==> config.mk <==
export PLATFORM = asap7
export DESIGN_NAME = cam_row_stream_ctrl
export DESIGN_NICKNAME = d
export VERILOG_FILES = /design/src/rtl/cam_row_stream_ctrl.sv
export SDC_FILE = /design/constraint.sdc
export NUM_CORES = 1
export LEC_CHECK = 0
export BUFFER_PORTS_ARGS = -buffer_cell BUFx4_ASAP7_75t_R
export CAP_MARGIN = 20
export CORE_ASPECT_RATIO = 1.75
export CORE_MARGIN = 1
export CORE_UTILIZATION = 48
export CORNER = BC
export DETAILED_ROUTE_END_ITERATION = 6
export GPL_TIMING_DRIVEN = 0
export HOLD_SLACK_MARGIN = 3.0
export MAX_ROUTING_LAYER = M5
export PLACE_DENSITY = 0.78
export SLEW_MARGIN = 10
export SYNTH_ARGS = -nofsm -noshare
export SYNTH_HDL_FRONTEND = slang
export SYNTH_SLANG_ARGS = --single-unit
==> constraint.sdc <==
# times in ps, capacitances in fF
create_clock -name clk -period 170 [get_ports clk]
set_input_delay 8.5 -clock clk [delete_from_list [all_inputs] [get_ports clk]]
set_output_delay 8.5 -clock clk [all_outputs]
set_load 0.5 [all_outputs]
==> src/rtl/cam_row_stream_ctrl.sv <==
// cam_row_stream_ctrl
//   Stream-side controller for the CAM cell array row/column ports.
//   LOAD writes a valid/ready word stream into the array; UNLOAD sweeps the
//   read address, absorbs the array's 2-cycle read latency through a tag
//   shift register and returns the words through a skid FIFO.
//   Optional feature macro: COL_MODE_EN (column-oriented load/unload).
module cam_row_stream_ctrl #(
  parameter int          DATA_WIDTH     = 4,
  parameter int          DATA_DEPTH     = 4,
  parameter int          ADDR_WIDTH_CAM = 8,
  parameter logic [2:0]  RowxRow        = 3'd1,
  parameter logic [2:0]  ColxCol        = 3'd2,
  parameter int          SKID_DEPTH     = 4
) (
  input  logic                      clk,
  input  logic                      rst,
  input  logic                      cmd_valid,
  output logic                      cmd_ready,
  input  logic                      cmd_op,
  input  logic                      cmd_col,
  output logic                      done,
  input  logic                      s_valid,
  output logic                      s_ready,
  input  logic [DATA_WIDTH-1:0]     s_data,
  output logic                      m_valid,
  input  logic                      m_ready,
  output logic [DATA_WIDTH-1:0]     m_data,
  output logic [2:0]                arr_mode,
  output logic                      arr_rstIn,
  output logic [ADDR_WIDTH_CAM-1:0] arr_addr_in_row,
  output logic [ADDR_WIDTH_CAM-1:0] arr_addr_in_col,
  output logic [ADDR_WIDTH_CAM-1:0] arr_addr_out_row,
  output logic [ADDR_WIDTH_CAM-1:0] arr_addr_out_col,
  output logic [DATA_WIDTH-1:0]     arr_ip_row,
  output logic [DATA_DEPTH-1:0]     arr_ip_col,
  input  logic [DATA_WIDTH-1:0]     arr_q_row,
  input  logic [DATA_DEPTH-1:0]     arr_q_col
);

  localparam int PTR_W = (SKID_DEPTH > 1) ? $clog2(SKID_DEPTH) : 1;
  localparam int CNT_W = $clog2(SKID_DEPTH + 1);

  // Parked read addresses lie outside the array so its output is gated.
  localparam logic [ADDR_WIDTH_CAM-1:0] ROW_PARK = ADDR_WIDTH_CAM'(DATA_DEPTH + 3);
  localparam logic [ADDR_WIDTH_CAM-1:0] COL_PARK = ADDR_WIDTH_CAM'(DATA_WIDTH + 3);
  localparam logic [ADDR_WIDTH_CAM-1:0] ROW_LAST = ADDR_WIDTH_CAM'(DATA_DEPTH - 1);
  localparam logic [ADDR_WIDTH_CAM-1:0] COL_LAST = ADDR_WIDTH_CAM'(DATA_WIDTH - 1);
  localparam logic [PTR_W-1:0]          PTR_LAST = PTR_W'(SKID_DEPTH - 1);

  typedef enum logic [2:0] {
    S_IDLE   = 3'd0,
    S_LOAD   = 3'd1,
    S_UNLOAD = 3'd2,
    S_DRAIN  = 3'd3,
    S_DONE   = 3'd4
  } state_t;

  state_t                      state_q, state_d;
  logic [ADDR_WIDTH_CAM-1:0]   idx_q, idx_d;
  logic                        tag_p1_q, tag_p1_d;
  logic                        tag_p2_q, tag_p2_d;
  logic [DATA_WIDTH-1:0]       fifo_mem_q [SKID_DEPTH];
  logic [DATA_WIDTH-1:0]       fifo_mem_d [SKID_DEPTH];
  logic [PTR_W-1:0]            wr_ptr_q, wr_ptr_d;
  logic [PTR_W-1:0]            rd_ptr_q, rd_ptr_d;
  logic [CNT_W-1:0]            cnt_q, cnt_d;

  logic                        col_sel;
  logic                        issue;
  logic                        push;
  logic                        pop;
  logic [DATA_WIDTH-1:0]       cap_data;
  logic [ADDR_WIDTH_CAM-1:0]   last_idx;
  logic [2:0]                  cmd_mode;
  int                          credit;

`ifdef COL_MODE_EN
  logic col_q, col_d;

  // Orientation latched when a command is accepted.
  always_ff @(posedge clk) begin
    if (!rst) col_q <= 1'b0;
    else      col_q <= col_d;
  end

  // Capture cmd_col only on command acceptance.
  always_comb begin
    col_d = col_q;
    if (state_q == S_IDLE && cmd_valid) col_d = cmd_col;
  end

  assign col_sel = col_q;
`else
  logic unused_col_inputs;
  assign unused_col_inputs = ^{cmd_col, arr_q_col};
  assign col_sel = 1'b0;
`endif

  assign last_idx = col_sel ? COL_LAST : ROW_LAST;
  assign cmd_mode = col_sel ? ColxCol : RowxRow;
  assign cap_data = col_sel ? DATA_WIDTH'(arr_q_col) : arr_q_row;

  assign m_valid  = (cnt_q != '0);
  assign m_data   = m_valid ? fifo_mem_q[rd_ptr_q] : '0;
  assign push     = tag_p2_q;
  assign pop      = m_valid & m_ready;

  // FSM next state, index counter and combinational array/stream controls.
  always_comb begin
    state_d          = state_q;
    idx_d            = idx_q;
    cmd_ready        = 1'b0;
    s_ready          = 1'b0;
    done             = 1'b0;
    arr_mode         = 3'd0;
    arr_rstIn        = 1'b1;
    arr_addr_in_row  = '0;
    arr_addr_in_col  = '0;
    arr_addr_out_row = ROW_PARK;
    arr_addr_out_col = COL_PARK;
    arr_ip_row       = '0;
    arr_ip_col       = '0;
    issue            = 1'b0;
    // Reads already in flight hold a FIFO slot even though not yet pushed.
    credit = SKID_DEPTH - int'(cnt_q) - int'(tag_p1_q) - int'(tag_p2_q);

    case (state_q)
      S_IDLE: begin
        cmd_ready = 1'b1;
        if (cmd_valid) begin
          idx_d   = '0;
          state_d = cmd_op ? S_UNLOAD : S_LOAD;
        end
      end
      S_LOAD: begin
        s_ready   = 1'b1;
        arr_mode  = cmd_mode;
        arr_rstIn = ~s_valid;
        if (col_sel) begin
          arr_addr_in_col = idx_q;
          arr_ip_col      = DATA_DEPTH'(s_data);
        end else begin
          arr_addr_in_row = idx_q;
          arr_ip_row      = s_data;
        end
        if (s_valid) begin
          if (idx_q == last_idx) state_d = S_DONE;
          else                   idx_d   = idx_q + 1'b1;
        end
      end
      S_UNLOAD: begin
        arr_mode = cmd_mode;
        if (credit > 0) begin
          issue = 1'b1;
          if (col_sel) arr_addr_out_col = idx_q;
          else         arr_addr_out_row = idx_q;
          if (idx_q == last_idx) state_d = S_DRAIN;
          else                   idx_d   = idx_q + 1'b1;
        end
      end
      S_DRAIN: begin
        arr_mode = cmd_mode;
        if (cnt_q == '0 && !tag_p1_q && !tag_p2_q) state_d = S_DONE;
      end
      S_DONE: begin
        done    = 1'b1;
        state_d = S_IDLE;
      end
      default: state_d = S_IDLE;
    endcase
  end

  // Read-latency tag pipeline: a tag reaches stage 2 when array data is valid.
  always_comb begin
    tag_p1_d = issue;
    tag_p2_d = tag_p1_q;
  end

  // Skid FIFO pointer/occupancy update and storage write.
  always_comb begin
    fifo_mem_d = fifo_mem_q;
    wr_ptr_d   = wr_ptr_q;
    rd_ptr_d   = rd_ptr_q;
    cnt_d      = cnt_q;
    if (push) begin
      fifo_mem_d[wr_ptr_q] = cap_data;
      wr_ptr_d = (wr_ptr_q == PTR_LAST) ? '0 : wr_ptr_q + 1'b1;
    end
    if (pop) begin
      rd_ptr_d = (rd_ptr_q == PTR_LAST) ? '0 : rd_ptr_q + 1'b1;
    end
    case ({push, pop})
      2'b10:   cnt_d = cnt_q + 1'b1;
      2'b01:   cnt_d = cnt_q - 1'b1;
      default: cnt_d = cnt_q;
    endcase
  end

  // Control registers; reset aborts any command and flushes the FIFO.
  always_ff @(posedge clk) begin
    if (!rst) begin
      state_q  <= S_IDLE;
      idx_q    <= '0;
      tag_p1_q <= 1'b0;
      tag_p2_q <= 1'b0;
      wr_ptr_q <= '0;
      rd_ptr_q <= '0;
      cnt_q    <= '0;
    end else begin
      state_q  <= state_d;
      idx_q    <= idx_d;
      tag_p1_q <= tag_p1_d;
      tag_p2_q <= tag_p2_d;
      wr_ptr_q <= wr_ptr_d;
      rd_ptr_q <= rd_ptr_d;
      cnt_q    <= cnt_d;
    end
  end

  // FIFO storage; contents are only visible through cnt_q, so no reset.
  always_ff @(posedge clk) begin
    fifo_mem_q <= fifo_mem_d;
  end

endmodule
Word-level counts from Yosys, hierarchy flattened
Index checks and enable logic that the tools add are counted.

storage, ports and cells
  output and inout bits = 52
  word-level logic and storage cells = 89
  bits in registers = 36
  input bits = 19

cells by class
  add/subtract/negate cells = 8
  reductions and logical operators = 14
  equal/unequal tests = 15
  bitwise operators = 4
  $lt $le $gt $ge = 4
  muxes and demuxes = 33

operators by type and width
  operator               number
  $mux W8                7
  $pmux W8 S3            1
  $mux W4                5
  $mux W3                6
  $bwmux W16             1
  $ne A2 B2 Y1 const B   6
  $pmux W3 S4            1
  $add A8 B1 Y8 const B  1
  $bmux W4 S2            1
  $demux W4 S2           1
  $eq A8 B2 Y1 const B   1
  $eq A2 B2 Y1 const B   3
  $eq A3 B2 Y1 const B   2
  $ge A3 B3 Y1 const B   2
  $gt A6 B1 Y1 const B   1
  $logic_not A3 Y1       2
  $mux W1                6
  $mux W2                3
  $not A2 Y3             2
  $pmux W3 S2            1
  $reduce_and A6 Y1      1
  $reduce_bool A3 Y1     2
  $sub A5 B2 Y6          1
  $sub A4 B2 Y5          1
  other kinds (16)       20

Longest topological paths before layout
Gate-level depths: netlist of run 1.

  word-level depth = 6
  mapped depth = 7
  gate-level depth less buffers = 5

Least setup slack after synthesis of run 1
OpenSTA, ideal clock, no wires.

  path type = register to register
  start = register state_q[1]
  end = register idx_q[6]
  data required time = 154.7 ps
  data arrival time = 168.0 ps
  setup time = 15.3 ps
  path buffers = 1
  slack = -13.3 ps
  stages on the path, launching flop included = 7
  period minus slack after synthesis = 183.3 ps
  path through = DFFHQNx1 BUFx4f NAND2x1 AO211x2 AND3x2 AND3x2 AO32x2

between the ends
  longest elaborated chain between the ends = 3
  elaborated cells on any way between the ends = 9
  classes of those cells = 5 x eq/ne; 1 x mux; 3 x reduce/logical

RTL lines
  item                                                                        RTL line  text
  from (decl)                                                                 58        state_t state_q, state_d;
  from (signal assigned)                                                      210       state_q <= state_d;
  $eq A3 B2 Y1 (tied with other cells)                                        127       case (state_q)
  $ne A2 B2 Y1 (no source line) / $reduce_bool A3 Y1 (equally long branches)  -
  $reduce_and A4 Y1 (no source line)                                          -
  to (signal assigned)                                                        211       idx_q <= idx_d;
  to (decl)                                                                   59        logic [ADDR_WIDTH_CAM-1:0] idx_q, idx_d;

Parallel ways exist; a longest one is shown, timed or not.
A chain may end at the register's enable or synchronous reset.

Worst setup path in the final report of run 1
  start = register cnt_q[0]
  end = output port arr_addr_out_row[6]

between the ends
  longest elaborated chain between the ends = 6

RTL lines
  item                    RTL line  text
  from (decl)             66        logic [CNT_W-1:0] cnt_q, cnt_d;
  from (signal assigned)  216       cnt_q <= cnt_d;
  $sub A3 B3 Y4           125       credit = SKID_DEPTH - int'(cnt_q) - int'(tag_p1_q) - int'(tag_p2_q);
  $sub A4 B2 Y5           125
  $sub A5 B2 Y6           125
  $gt A6 B1 Y1            153       if (credit > 0) begin
  $mux W8                 153
  $mux W8                 127
  to (decl)               32        output logic [ADDR_WIDTH_CAM-1:0] arr_addr_out_row,

No other way between the ends.

==> out/metrics.csv, run 1 <==
metric,value,unit
power density of the placed cells,35800,mW/mm2
Clock Path Buffers,2,
violated checks,negative setup slack,
total wirelength of the detailed-routed design,773,um
starting density of the core,49.11,%
via count,2762,
first-pass GRT wire length,1207,um
htree depth,2,
number of inserted filler cells in the final layout,335,
transition time at the pin with the least slew margin,42.35,ps
routed length on M3,451,um
share of synthesized area occupied by flip-flops and latches,31.87,%
Fin. Hold Viols,0,
Final Instance Count excl. Fillers,478,
kind of end point of the critical path,output port,
maximum number of pins on one net before global-route repair,13,
status,"finished, violations left",
Detailed Route Iter0 Violations,46,
top achievable clock speed,4.824,GHz
Leakage Power,38.91,nW
largest clock skew in the final design,2.583,ps
Clk Tree Root Cell,BUFx4_ASAP7_75t_R,
number of buffers created by CTS,5,
hold slack,6.049,ps
TritonCTS clock tree,done,
total number of nets in the final design,416,
"leading cell type in the layout, fill and taps excluded",BUFx2_ASAP7_75t_R,
RSZ-0062 raised after global routing,true,
fraction of layout instances using a drive strength above 1,53.02,%
fin. max-slew vios,0,
global routing usage summed across all routing layers,11.56,%
arrival time worst endpoint,199,ps
worst skew pair latency,42,ps
"IR drop worst, VDD",10390,uV
DIE AREA,107.0,um2
RePlAce Congestion,0.5689,
antenna fix cells,0,
die height,12.96,um
post-CTS clock slew at the launch and capture registers of the worst setup and hold paths,18,ps
most frequent cells in the layout,"41 x BUFx2_ASAP7_75t_R, 34 x DFFHQNx1_ASAP7_75t_R, 33 x BUFx6f_ASAP7_75t_R",
DRT M2 WL,222,um
unique cell type count in the Yosys netlist,34,
Yosys warning count,1,
hold crit path type,in2reg,
Max-Cap Viols,0,
estimated wirelength of the detail-placed design,536.7,um
M4 wire length,57,um
synthesized cell area,32.94,um2
vias per cell,5.778,
"crit path setup slack, layout",-37.30,ps
via count of the first global-routing pass,2716,
required time at the worst-slack endpoint,162,ps
number of iterations in the first detailed-routing pass,4,
Cell Count Post-Placement,429,
sum of overflow across all layers after global routing,0,
die width,8.261,um
critical path start-end classification,reg2out,
number of instances in the synthesized netlist,286,
Slew headroom,86.77,%
input/output buffers,43,
post-route minimum period,207.3,ps
Mapped Avg Cell Area,0.1152,um2
number of clock sinks,36,
DRC violation count after routing,0,
ports placed on the boundary,71,
routed wirelength normalized by instance count,1.617,um
number of setup violations in the final report,41,
final worst path period share,121.9,%
highest fanout seen on the critical path,5,
core region area,67.07,um2
Seq cells post-synth,36,
Routed Antenna Nets,0,
cell row count,40,
nature of the critical path startpoint,flip-flop,
Synth-to-Final Area Change,49.40,%
==> logic make-up (layout without fill, tap and decap cells) <==
group           Yosys count  in the layout  share of synthesized area [%]
compound gates           60             60                          20.45
buf+inv                  70            161                          13.50
xor+xnor                  5              5                          2.435
flops                    36             36                          31.87
simple gates            112            113                          31.08
fa+ha+maj                 1              1                         0.3984
other cells               2             22                         0.2656
==> final timing paths <==
kind / startpoint / endpoint / slack [ps] / cells after the start
max reg2reg: state_q[2]$_SDFFE_PN0P_ / idx_q[6]$_SDFFE_PN0P_ / -19 / 6
min: m_ready / cnt_q[1]$_SDFFE_PN0P_ / 6 / 4
min reg2reg: tag_p1_q$_SDFF_PN0_ / push$_SDFF_PN0_ / 40 / 1
max: cnt_q[0]$_SDFFE_PN0P_ / arr_addr_out_row[6] / -37 / 7
==> registers in the layout, summed over array words and instances (netlist names) <==
register    cells
rd_ptr_q        2
push            1
wr_ptr_q        2
state_q         3
cnt_q           3
idx_q           8
fifo_mem_q     16
tag_p1_q        1
==> synthesized netlist by cell type <==
cell                  count  area [um2]
OA21x2_ASAP7_75t_R       15       1.531
XOR2x2_ASAP7_75t_R        2      0.3208
BUFx6f_ASAP7_75t_R        2      0.2916
AO221x1_ASAP7_75t_R       4      0.5832
AO21x1_ASAP7_75t_R       15       1.312
BUFx2_ASAP7_75t_R        34       2.479
MAJx2_ASAP7_75t_R         1      0.1312
AND4x1_ASAP7_75t_R        7      0.7144
AO32x2_ASAP7_75t_R        1      0.1312
OA221x2_ASAP7_75t_R       1      0.2333
INVx1_ASAP7_75t_R        30       1.312
AND3x2_ASAP7_75t_R        2      0.2041
AO211x2_ASAP7_75t_R       1      0.2333
INVx3_ASAP7_75t_R         1     0.07290
DFFHQNx1_ASAP7_75t_R     36       10.50
OR4x1_ASAP7_75t_R         5      0.5103
NAND3x1_ASAP7_75t_R       1      0.1604
NOR3x1_ASAP7_75t_R        1      0.1604
BUFx4f_ASAP7_75t_R        1      0.1166
AOI21x1_ASAP7_75t_R       3      0.3499
OA33x2_ASAP7_75t_R        1      0.1458
NOR2x1_ASAP7_75t_R       18       1.575
AND5x1_ASAP7_75t_R        3      0.3499
AND2x2_ASAP7_75t_R       29       2.537
BUFx3_ASAP7_75t_R         2      0.1750
OR3x1_ASAP7_75t_R         7      0.6124
OA211x2_ASAP7_75t_R      11       1.283
AO32x1_ASAP7_75t_R        5      0.5832
TIEHIx1_ASAP7_75t_R       1     0.04374
AND3x1_ASAP7_75t_R       14       1.225
XNOR2x2_ASAP7_75t_R       3      0.4811
NAND2x1_ASAP7_75t_R      25       2.187
OAI21x1_ASAP7_75t_R       3      0.3499
TIELOx1_ASAP7_75t_R       1     0.04374
==> repair_timing <==
item | CTS | global route
cloned | 2 | 0
hold endpoints to repair | 21 | 0
hold buffers | 11 | 0
pin swaps | 21 | 14
setup buffers | 18 | 12
endpoints found under the setup margin | 40 | 43
gates resized for setup | 77 | 23
==> per-stage QoR <==
stage | setup TNS, ps | total power (W) | util, % | setup slack (ps) | cell area, um2
floorplan | -24.21 | 0.001019 | - | -5.626 | 34.15
global placement | -146.3 | 0.001165 | 60.93 | -14.63 | 40.87
detailed placement | -161.9 | 0.001169 | 60.93 | -16.33 | 40.87
CTS | -619.5 | 0.001678 | 70.39 | -35.83 | 47.21
global route | -887.5 | 0.001811 | 73.37 | -42.05 | 49.21
finish | -703.3 | 0.001762 | 73.37 | -37.30 | 49.21
==> power by group <==
part	switching, W	internal [W]	total [W]
registers	0.0000371	0.000402	0.000439
clock network	0.000118	0.000191	0.000309
logic	0.000419	0.000595	0.00101
==> final cells by class <==
type / instances / area, um2 / area share (%)
flip-flops and latches: 36 / 10.53 / 21.39
clock inverters: 1 / 0.07290 / 0.1481
plain buffers: 37 / 3.091 / 6.281
repair buffers: 85 / 9.637 / 19.59
clock buffers: 7 / 1.181 / 2.400
multi-input cells: 179 / 19.95 / 40.53
well taps: 80 / 2.333 / 4.741
tie cells: 22 / 0.9623 / 1.956
inverters: 31 / 1.458 / 2.963
==> routing by layer <==
layer	global-route usage, %	vias up	part of all wire, %
M4	2.848	45	7.4
M5	3.571	0	5.3
M6	-	0	0
M7	-	-	0
M1	-	1142	-
M3	22.00	151	58
M2	13.94	1424	29
==> worst max-delay path, stage by stage, from the launching register on <==
cell and delay, ps:
DFFHQNx1_ASAP7_75t_R 39, BUFx6f_ASAP7_75t_R 16, MAJx2_ASAP7_75t_R 22, OAI21x1_ASAP7_75t_R 18, BUFx6f_ASAP7_75t_R 17, NOR3x2_ASAP7_75t_R 11, AND2x2_ASAP7_75t_R 20, BUFx6f_ASAP7_75t_R 11
Note: power is estimated with default switching activity, not from simulation.
==> inputs of run 2 (changes only) <==
--- a/config.mk
+++ b/config.mk
@@ -16,6 +16,7 @@
 export HOLD_SLACK_MARGIN = 3.0
 export MAX_ROUTING_LAYER = M5
 export PLACE_DENSITY = 0.78
+export RECOVER_POWER = 100
 export SLEW_MARGIN = 10
 export SYNTH_ARGS = -nofsm -noshare
 export SYNTH_HDL_FRONTEND = slang
==> out/metrics.csv, run 2 (synthesis results as in run 1) <==
metric,value,unit,change
highest fanout seen on the critical path,5,,unchanged
Reg-to-Reg Start,state_q[2]$_SDFFE_PN0P_,,
worst reg2reg setup slack,-19,ps,about the same
Switching Power,0.0005736,W,about the same
hold crit path type,in2reg,,
number of iterations in the first detailed-routing pass,3,,-1
sum of overflow across all layers after global routing,0,,unchanged
status,"finished, violations left",,
core region area,67.07,um2,unchanged
clock power share,17.5,%,about the same
Slew headroom,86.76,%,about the same
total wirelength of the detailed-routed design,771,um,-0.26%
design area,49.16,um2,about the same
cell row count,40,,unchanged
vias per cell,5.759,,-0.33%
ports placed on the boundary,71,,unchanged
Clk Tree Root Cell,BUFx4_ASAP7_75t_R,,
post-CTS clock slew at the launch and capture registers of the worst setup and hold paths,18,ps,about the same
leading registers by flop count,"fifo_mem_q (16), idx_q (8)",,
Synth-to-Final Area Change,49.27,%,about the same
start point of the worst hold path,m_ready,,
antenna fix cells,0,,unchanged
critical path start-end classification,reg2out,,
share of total power in sequential cells,24.9,%,about the same
TritonCTS clock tree,done,,
most frequent cells in the layout,"42 x BUFx2_ASAP7_75t_R, 34 x DFFHQNx1_ASAP7_75t_R, 33 x BUFx6f_ASAP7_75t_R",,
Gate power share,57.5,%,about the same
fin. max-slew vios,0,,unchanged
"leading cell type in the layout, fill and taps excluded",BUFx2_ASAP7_75t_R,,
R2R depth,6,,unchanged
transition time at the pin with the least slew margin,42.38,ps,+0.03833 ps
number of clock sinks,36,,unchanged
required time at the worst-slack endpoint,162,ps,about the same
flip-flop count of the largest register after layout,16,,unchanged
routed wirelength normalized by instance count,1.613,um,-0.26%
sw frac,32.58,%,about the same
routed length on M3,451,um,unchanged
number of buffers created by CTS,5,,unchanged
post-route minimum period,206.7,ps,-0.6478 ps
Clock Path Buffers,2,,unchanged
DRC violation count after routing,0,,unchanged
final worst path period share,121.6,%,-0.38 points
Leakage Power,38.81,nW,-0.25%
estimated wirelength of the detail-placed design,536.7,um,unchanged
starting density of the core,49.11,%,unchanged
"crit path setup slack, layout",-36.65,ps,+0.6478 ps
nature of the critical path startpoint,flip-flop,,
violated checks,negative setup slack,,
number of setup violations in the final report,41,,unchanged
share of the core filled with cells in the final layout,73.30,%,about the same
register containing the most flip-flops in the final layout,fifo_mem_q,,
largest clock skew in the final design,2.513,ps,-0.06918 ps
M4 wire length,55,um,-3.5%
die height,12.96,um,unchanged
htree depth,2,,unchanged
worst hold stages,4,,unchanged
power density of the placed cells,35820,mW/mm2,about the same
arrival time worst endpoint,198,ps,about the same
Fin. Hold Viols,0,,unchanged
RSZ-0062 raised after global routing,true,,
"IR drop worst, VDD",10380,uV,about the same
Routed Antenna Nets,0,,unchanged
Final Instance Count excl. Fillers,478,,unchanged
Hold Crit Endpoint,cnt_q[1]$_SDFFE_PN0P_,,
first-pass GRT wire length,1207,um,unchanged
total number of nets in the final design,416,,unchanged
hold slack,5.984,ps,-0.06549 ps
cell internal power dissipation,0.001187,W,about the same
RePlAce Congestion,0.5689,,unchanged
Detailed Route Iter0 Violations,42,,-8.7%
worst skew pair latency,42,ps,about the same
Max-Cap Viols,0,,unchanged
via count,2753,,-0.33%
Cell Count Post-Placement,429,,unchanged
top achievable clock speed,4.839,GHz,+0.31%
via count of the first global-routing pass,2716,,unchanged
DRT M2 WL,222,um,unchanged
capture instance of the worst register-to-register path,idx_q[6]$_SDFFE_PN0P_,,
standard cell area after detailed placement,40.87,um2,unchanged
kind of end point of the critical path,output port,,
input/output buffers,43,,unchanged
fraction of layout instances using a drive strength above 1,53.02,%,unchanged
DIE AREA,107.0,um2,unchanged
die width,8.261,um,unchanged
global routing usage summed across all routing layers,11.56,%,unchanged
maximum number of pins on one net before global-route repair,13,,unchanged
==> run 2: cell types whose count changed in the layout (fill, tap and decap cells not counted) <==
cell and change:
BUFx4f_ASAP7_75t_R -1, BUFx2_ASAP7_75t_R +1
==> run 2: timing repair <==
action	CTS	global route
hold buffers	11	0
setup buffers	18	12
cloned	2	0
gates resized for setup	77	23
pin swaps	21	14
setup endpoints to repair	40	43
endpoints found under the hold margin	21	0
==> run 2: layer usage <==
| layer | up-vias | track usage [%] | part of all wire (%) |
|---|---|---|---|
| M1 | 1143 | - | - |
| M2 | 1419 | 13.94 | 29 |
| M3 | 148 | 22.00 | 58 |
| M4 | 43 | 2.848 | 7.1 |
| M5 | 0 | 3.571 | 5.3 |
| M6 | 0 | - | 0 |
| M7 | - | - | 0 |
==> run 2: worst max path at each step <==
stage	cells past startpoint	start	slack, ps	endpoint
after floorplan	6	state_q[1]$_SDFFE_PN0P_	-6	idx_q[6]$_SDFFE_PN0P_
after global placement	5	state_q[2]$_SDFFE_PN0P_	-15	idx_q[6]$_SDFFE_PN0P_
after detailed placement	5	state_q[2]$_SDFFE_PN0P_	-16	idx_q[6]$_SDFFE_PN0P_
after CTS	6	cnt_q[0]$_SDFFE_PN0P_	-36	arr_addr_out_row[0]
after global routing	7	cnt_q[0]$_SDFFE_PN0P_	-42	arr_addr_out_row[3]
final	7	cnt_q[0]$_SDFFE_PN0P_	-37	arr_addr_out_row[3]
==> run 2: layout make-up <==
| type | instances | area, um2 |
|---|---|---|
| flip-flops and latches | 36 | 10.53 |
| clock inverters | 1 | 0.07290 |
| repair buffers | 85 | 9.637 |
| clock buffers | 7 | 1.181 |
| plain buffers | 37 | 3.047 |
| fillers | 335 | 17.90 |
| inverters | 31 | 1.458 |
| well taps | 80 | 2.333 |
| tie cells | 22 | 0.9623 |
| multi-input cells | 179 | 19.95 |
==> run 2: power by group through the flow <==
stage | logic [W] | registers, W | clock network [W]
floorplan | 0.000566 | 0.000452 | 0
global placement | 0.000710 | 0.000456 | 0
detailed placement | 0.000713 | 0.000456 | 0
CTS | 0.000927 | 0.000441 | 0.000310
global route | 0.00105 | 0.000442 | 0.000320
finish | 0.00101 | 0.000439 | 0.000309
==> run 2: critical path, cell delays in order (launching register included) <==
cell and delay (ps):
DFFHQNx1_ASAP7_75t_R 39, BUFx6f_ASAP7_75t_R 16, MAJx2_ASAP7_75t_R 22, OAI21x1_ASAP7_75t_R 18, BUFx6f_ASAP7_75t_R 17, NOR3x2_ASAP7_75t_R 11, AND2x2_ASAP7_75t_R 20, BUFx6f_ASAP7_75t_R 11
==> run 2: through the flow <==
step | TNS, ps | setup slack, ps | total power, W
floorplan | -24.21 | -5.626 | 0.001019
global placement | -146.3 | -14.63 | 0.001165
detailed placement | -161.9 | -16.33 | 0.001169
CTS | -619.5 | -35.83 | 0.001678
global route | -926.1 | -42.05 | 0.001811
finish | -708.8 | -36.65 | 0.001761
==> inputs of run 3 (changes only) <==
--- a/config.mk
+++ b/config.mk
@@ -5,17 +5,17 @@
 export SDC_FILE = /design/constraint.sdc
 export NUM_CORES = 1
 export LEC_CHECK = 0
-export BUFFER_PORTS_ARGS = -buffer_cell BUFx4_ASAP7_75t_R
 export CAP_MARGIN = 20
 export CORE_ASPECT_RATIO = 1.75
 export CORE_MARGIN = 1
-export CORE_UTILIZATION = 48
+export CORE_UTILIZATION = 55
 export CORNER = BC
 export DETAILED_ROUTE_END_ITERATION = 6
+export DONT_BUFFER_PORTS = 1
 export GPL_TIMING_DRIVEN = 0
 export HOLD_SLACK_MARGIN = 3.0
 export MAX_ROUTING_LAYER = M5
-export PLACE_DENSITY = 0.78
+export PLACE_DENSITY = 0.76
 export RECOVER_POWER = 100
 export SLEW_MARGIN = 10
 export SYNTH_ARGS = -nofsm -noshare
==> out/metrics.csv, run 3 (synthesis results as in run 1) <==
metric,value,unit,change
status,"finished, violations left",,
violated checks,negative setup slack,,
number of clock sinks,36,,unchanged
Slew headroom,88.43,%,+1.7 points
highest fanout seen on the critical path,4,,-1
Final Instance Count excl. Fillers,431,,-9.8%
M2 usage,14.38,%,+0.44 points
cell internal power dissipation,0.001002,W,-16%
arrival time worst endpoint,178,ps,-20 ps
via count of the first global-routing pass,2560,,-5.7%
kind of end point of the critical path,output port,,
Clk Tree Root Cell,BUFx2_ASAP7_75t_R,,
first-pass GRT wire length,1080,um,-11%
"crit path setup slack, layout",-16.43,ps,+20.22 ps
most frequent cells in the layout,"54 x BUFx2_ASAP7_75t_R, 31 x DFFHQNx1_ASAP7_75t_R, 27 x INVx1_ASAP7_75t_R",,
final total power,0.001532,W,-13%
power density of the placed cells,35710,mW/mm2,-0.28%
estimated wirelength of the detail-placed design,488.1,um,-9.1%
total wirelength of the detailed-routed design,696,um,-9.7%
maximum number of pins on one net before global-route repair,13,,unchanged
via count,2549,,-7.4%
global routing usage summed across all routing layers,11.75,%,+0.19 points
routed wirelength normalized by instance count,1.615,um,+0.12%
largest clock skew in the final design,3.696,ps,+1.183 ps
total number of nets in the final design,375,,-9.9%
share of total power in sequential cells,28.8,%,+3.9 points
DIE AREA,96.04,um2,-10%
register containing the most flip-flops in the final layout,fifo_mem_q,,
number of buffers created by CTS,5,,unchanged
htree depth,2,,unchanged
R2R depth,6,,unchanged
number of inserted filler cells in the final layout,317,,-5.4%
"IR drop worst, VDD",21960,uV,+110%
RSZ-0062 raised after global routing,true,,
"leading cell type in the layout, fill and taps excluded",BUFx2_ASAP7_75t_R,,
gr busiest metal,M3,,
die width,7.849,um,-5.0%
TritonCTS clock tree,done,,
Hold Crit Endpoint,fifo_mem_q[7]$_DFFE_PP_,,
capture instance of the worst register-to-register path,idx_q[6]$_SDFFE_PN0P_,,
input/output buffers,0,,-100%
cell row count,37,,-7.5%
RePlAce Congestion,0.5642,,-0.83%
hold crit path type,in2reg,,
vias per cell,5.914,,+2.7%
ports placed on the boundary,71,,unchanged
sw frac,34.60,%,+2.0 points
number of iterations in the first detailed-routing pass,4,,+1
die height,12.24,um,-5.6%
core region area,57.72,um2,-14%
worst hold stages,4,,unchanged
start point of the critical path,tag_p1_q$_SDFF_PN0_,,
Detailed Route Iter0 Violations,55,,+31%
final worst path period share,109.7,%,-12 points
antenna fix cells,0,,unchanged
post-CTS clock slew at the launch and capture registers of the worst setup and hold paths,28,ps,+11 ps
worst reg2reg setup slack,-11,ps,+8 ps
required time at the worst-slack endpoint,162,ps,about the same
clock power share,18.4,%,+0.9 points
final-layout setup total negative slack,-239.8,ps,+469.0 ps
flip-flop count of the largest register after layout,16,,unchanged
fin. max-slew vios,0,,unchanged
leading registers by flop count,"fifo_mem_q (16), idx_q (8)",,
M4 GRT Util,3.037,%,+0.19 points
transition time at the pin with the least slew margin,37.04,ps,-5.345 ps
top achievable clock speed,5.364,GHz,+11%
Switching Power,0.0005301,W,-7.6%
post-route minimum period,186.4,ps,-20.22 ps
Gate power share,52.8,%,-4.7 points
Cell Count Post-Placement,380,,-11%
start point of the worst hold path,arr_q_row[3],,
Max-Cap Viols,0,,unchanged
Routed Antenna Nets,0,,unchanged
number of setup violations in the final report,30,,-27%
DRC violation count after routing,0,,unchanged
critical path start-end classification,reg2out,,
Reg-to-Reg Start,state_q[0]$_SDFFE_PN0P_,,
Leakage Power,31.07,nW,-20%
Clock Path Buffers,2,,unchanged
worst skew pair latency,40,ps,-2 ps
Fin. Hold Viols,0,,unchanged
starting density of the core,57.06,%,+8.0 points
Synth-to-Final Area Change,30.24,%,
nature of the critical path startpoint,flip-flop,,
sum of overflow across all layers after global routing,0,,unchanged
GRT M3 Usage,22.06,%,+0.060 points
hold slack,6.631,ps,+0.6471 ps
fraction of layout instances using a drive strength above 1,48.46,%,-4.6 points
==> run 3: cell count changes in the layout (fill, tap and decap cells not counted), moves of 3 or more <==
cell                  delta
AND2x2_ASAP7_75t_R       +3
AND2x4_ASAP7_75t_R       -3
BUFx2_ASAP7_75t_R       +12
BUFx4_ASAP7_75t_R       -23
BUFx4f_ASAP7_75t_R       -6
BUFx6f_ASAP7_75t_R      -24
DFFHQNx1_ASAP7_75t_R     -3
DFFHQNx2_ASAP7_75t_R     +3
==> run 3: cell type report <==
cell class | instances | area [um2] | area share (%)
inverter | 31 | 1.473 | 3.433
sequential | 36 | 10.57 | 24.64
buffer | 38 | 3.295 | 7.682
tie | 22 | 0.9623 | 2.243
timing repair buffer | 43 | 3.689 | 8.600
clock inverter | 1 | 0.07290 | 0.1700
multi-input combinational | 179 | 19.64 | 45.79
clock buffer | 7 | 1.035 | 2.413
tap | 74 | 2.158 | 5.031
==> run 3: worst max path at each step <==
stage / to / slack, ps / cells after the start
2_1_floorplan: idx_q[6]$_SDFFE_PN0P_ / -6 / 6
3_3_place_gp: idx_q[6]$_SDFFE_PN0P_ / -15 / 5
3_5_place_dp: idx_q[6]$_SDFFE_PN0P_ / -16 / 5
4_1_cts: arr_addr_out_row[1] / -17 / 5
5_1_grt: arr_addr_out_row[0] / -24 / 4
6_report: arr_addr_out_row[0] / -16 / 4
==> run 3: power by group through the flow <==
| stage | sequential (W) | combinational, W | clock (W) |
|---|---|---|---|
| finish | 0.000442 | 0.000809 | 0.000281 |
| global route | 0.000445 | 0.000840 | 0.000291 |
| CTS | 0.000439 | 0.000784 | 0.000282 |
| detailed placement | 0.000456 | 0.000618 | 0 |
| global placement | 0.000456 | 0.000614 | 0 |
| floorplan | 0.000452 | 0.000566 | 0 |
==> run 3: timing repair <==
item | CTS | global route
gates resized for setup | 31 | 19
hold endpoints to repair | 36 | 0
hold buffers | 20 | 0
pin swaps | 15 | 12
endpoints found under the setup margin | 39 | 42
setup buffers | 18 | 4
gates cloned | 2 | 1
==> run 3: critical path, cell delays in order (launching register included) <==
cell	delay, ps
DFFHQNx1_ASAP7_75t_R	45
MAJx2_ASAP7_75t_R	27
OAI21x1_ASAP7_75t_R	21
NOR3x1_ASAP7_75t_R	27
NAND2x1_ASAP7_75t_R	15
==> run 3: metrics by stage <==
step                cell area (um2)  worst slack, ps  utilization (%)
detailed placement            36.30           -15.94            62.89
global route                  42.89           -24.50            74.31
floorplan                     34.15           -5.626                -
global placement              36.30           -15.05            62.89
CTS                           41.98           -16.98            72.72
finish                        42.89           -16.43            74.31
==> run 3: per-layer routing <==
metal	wire (um)	part of all wire, %
M4	56	8.0
M6	0	0
M3	406	58
M7	0	0
M5	29	4.2
M2	204	29
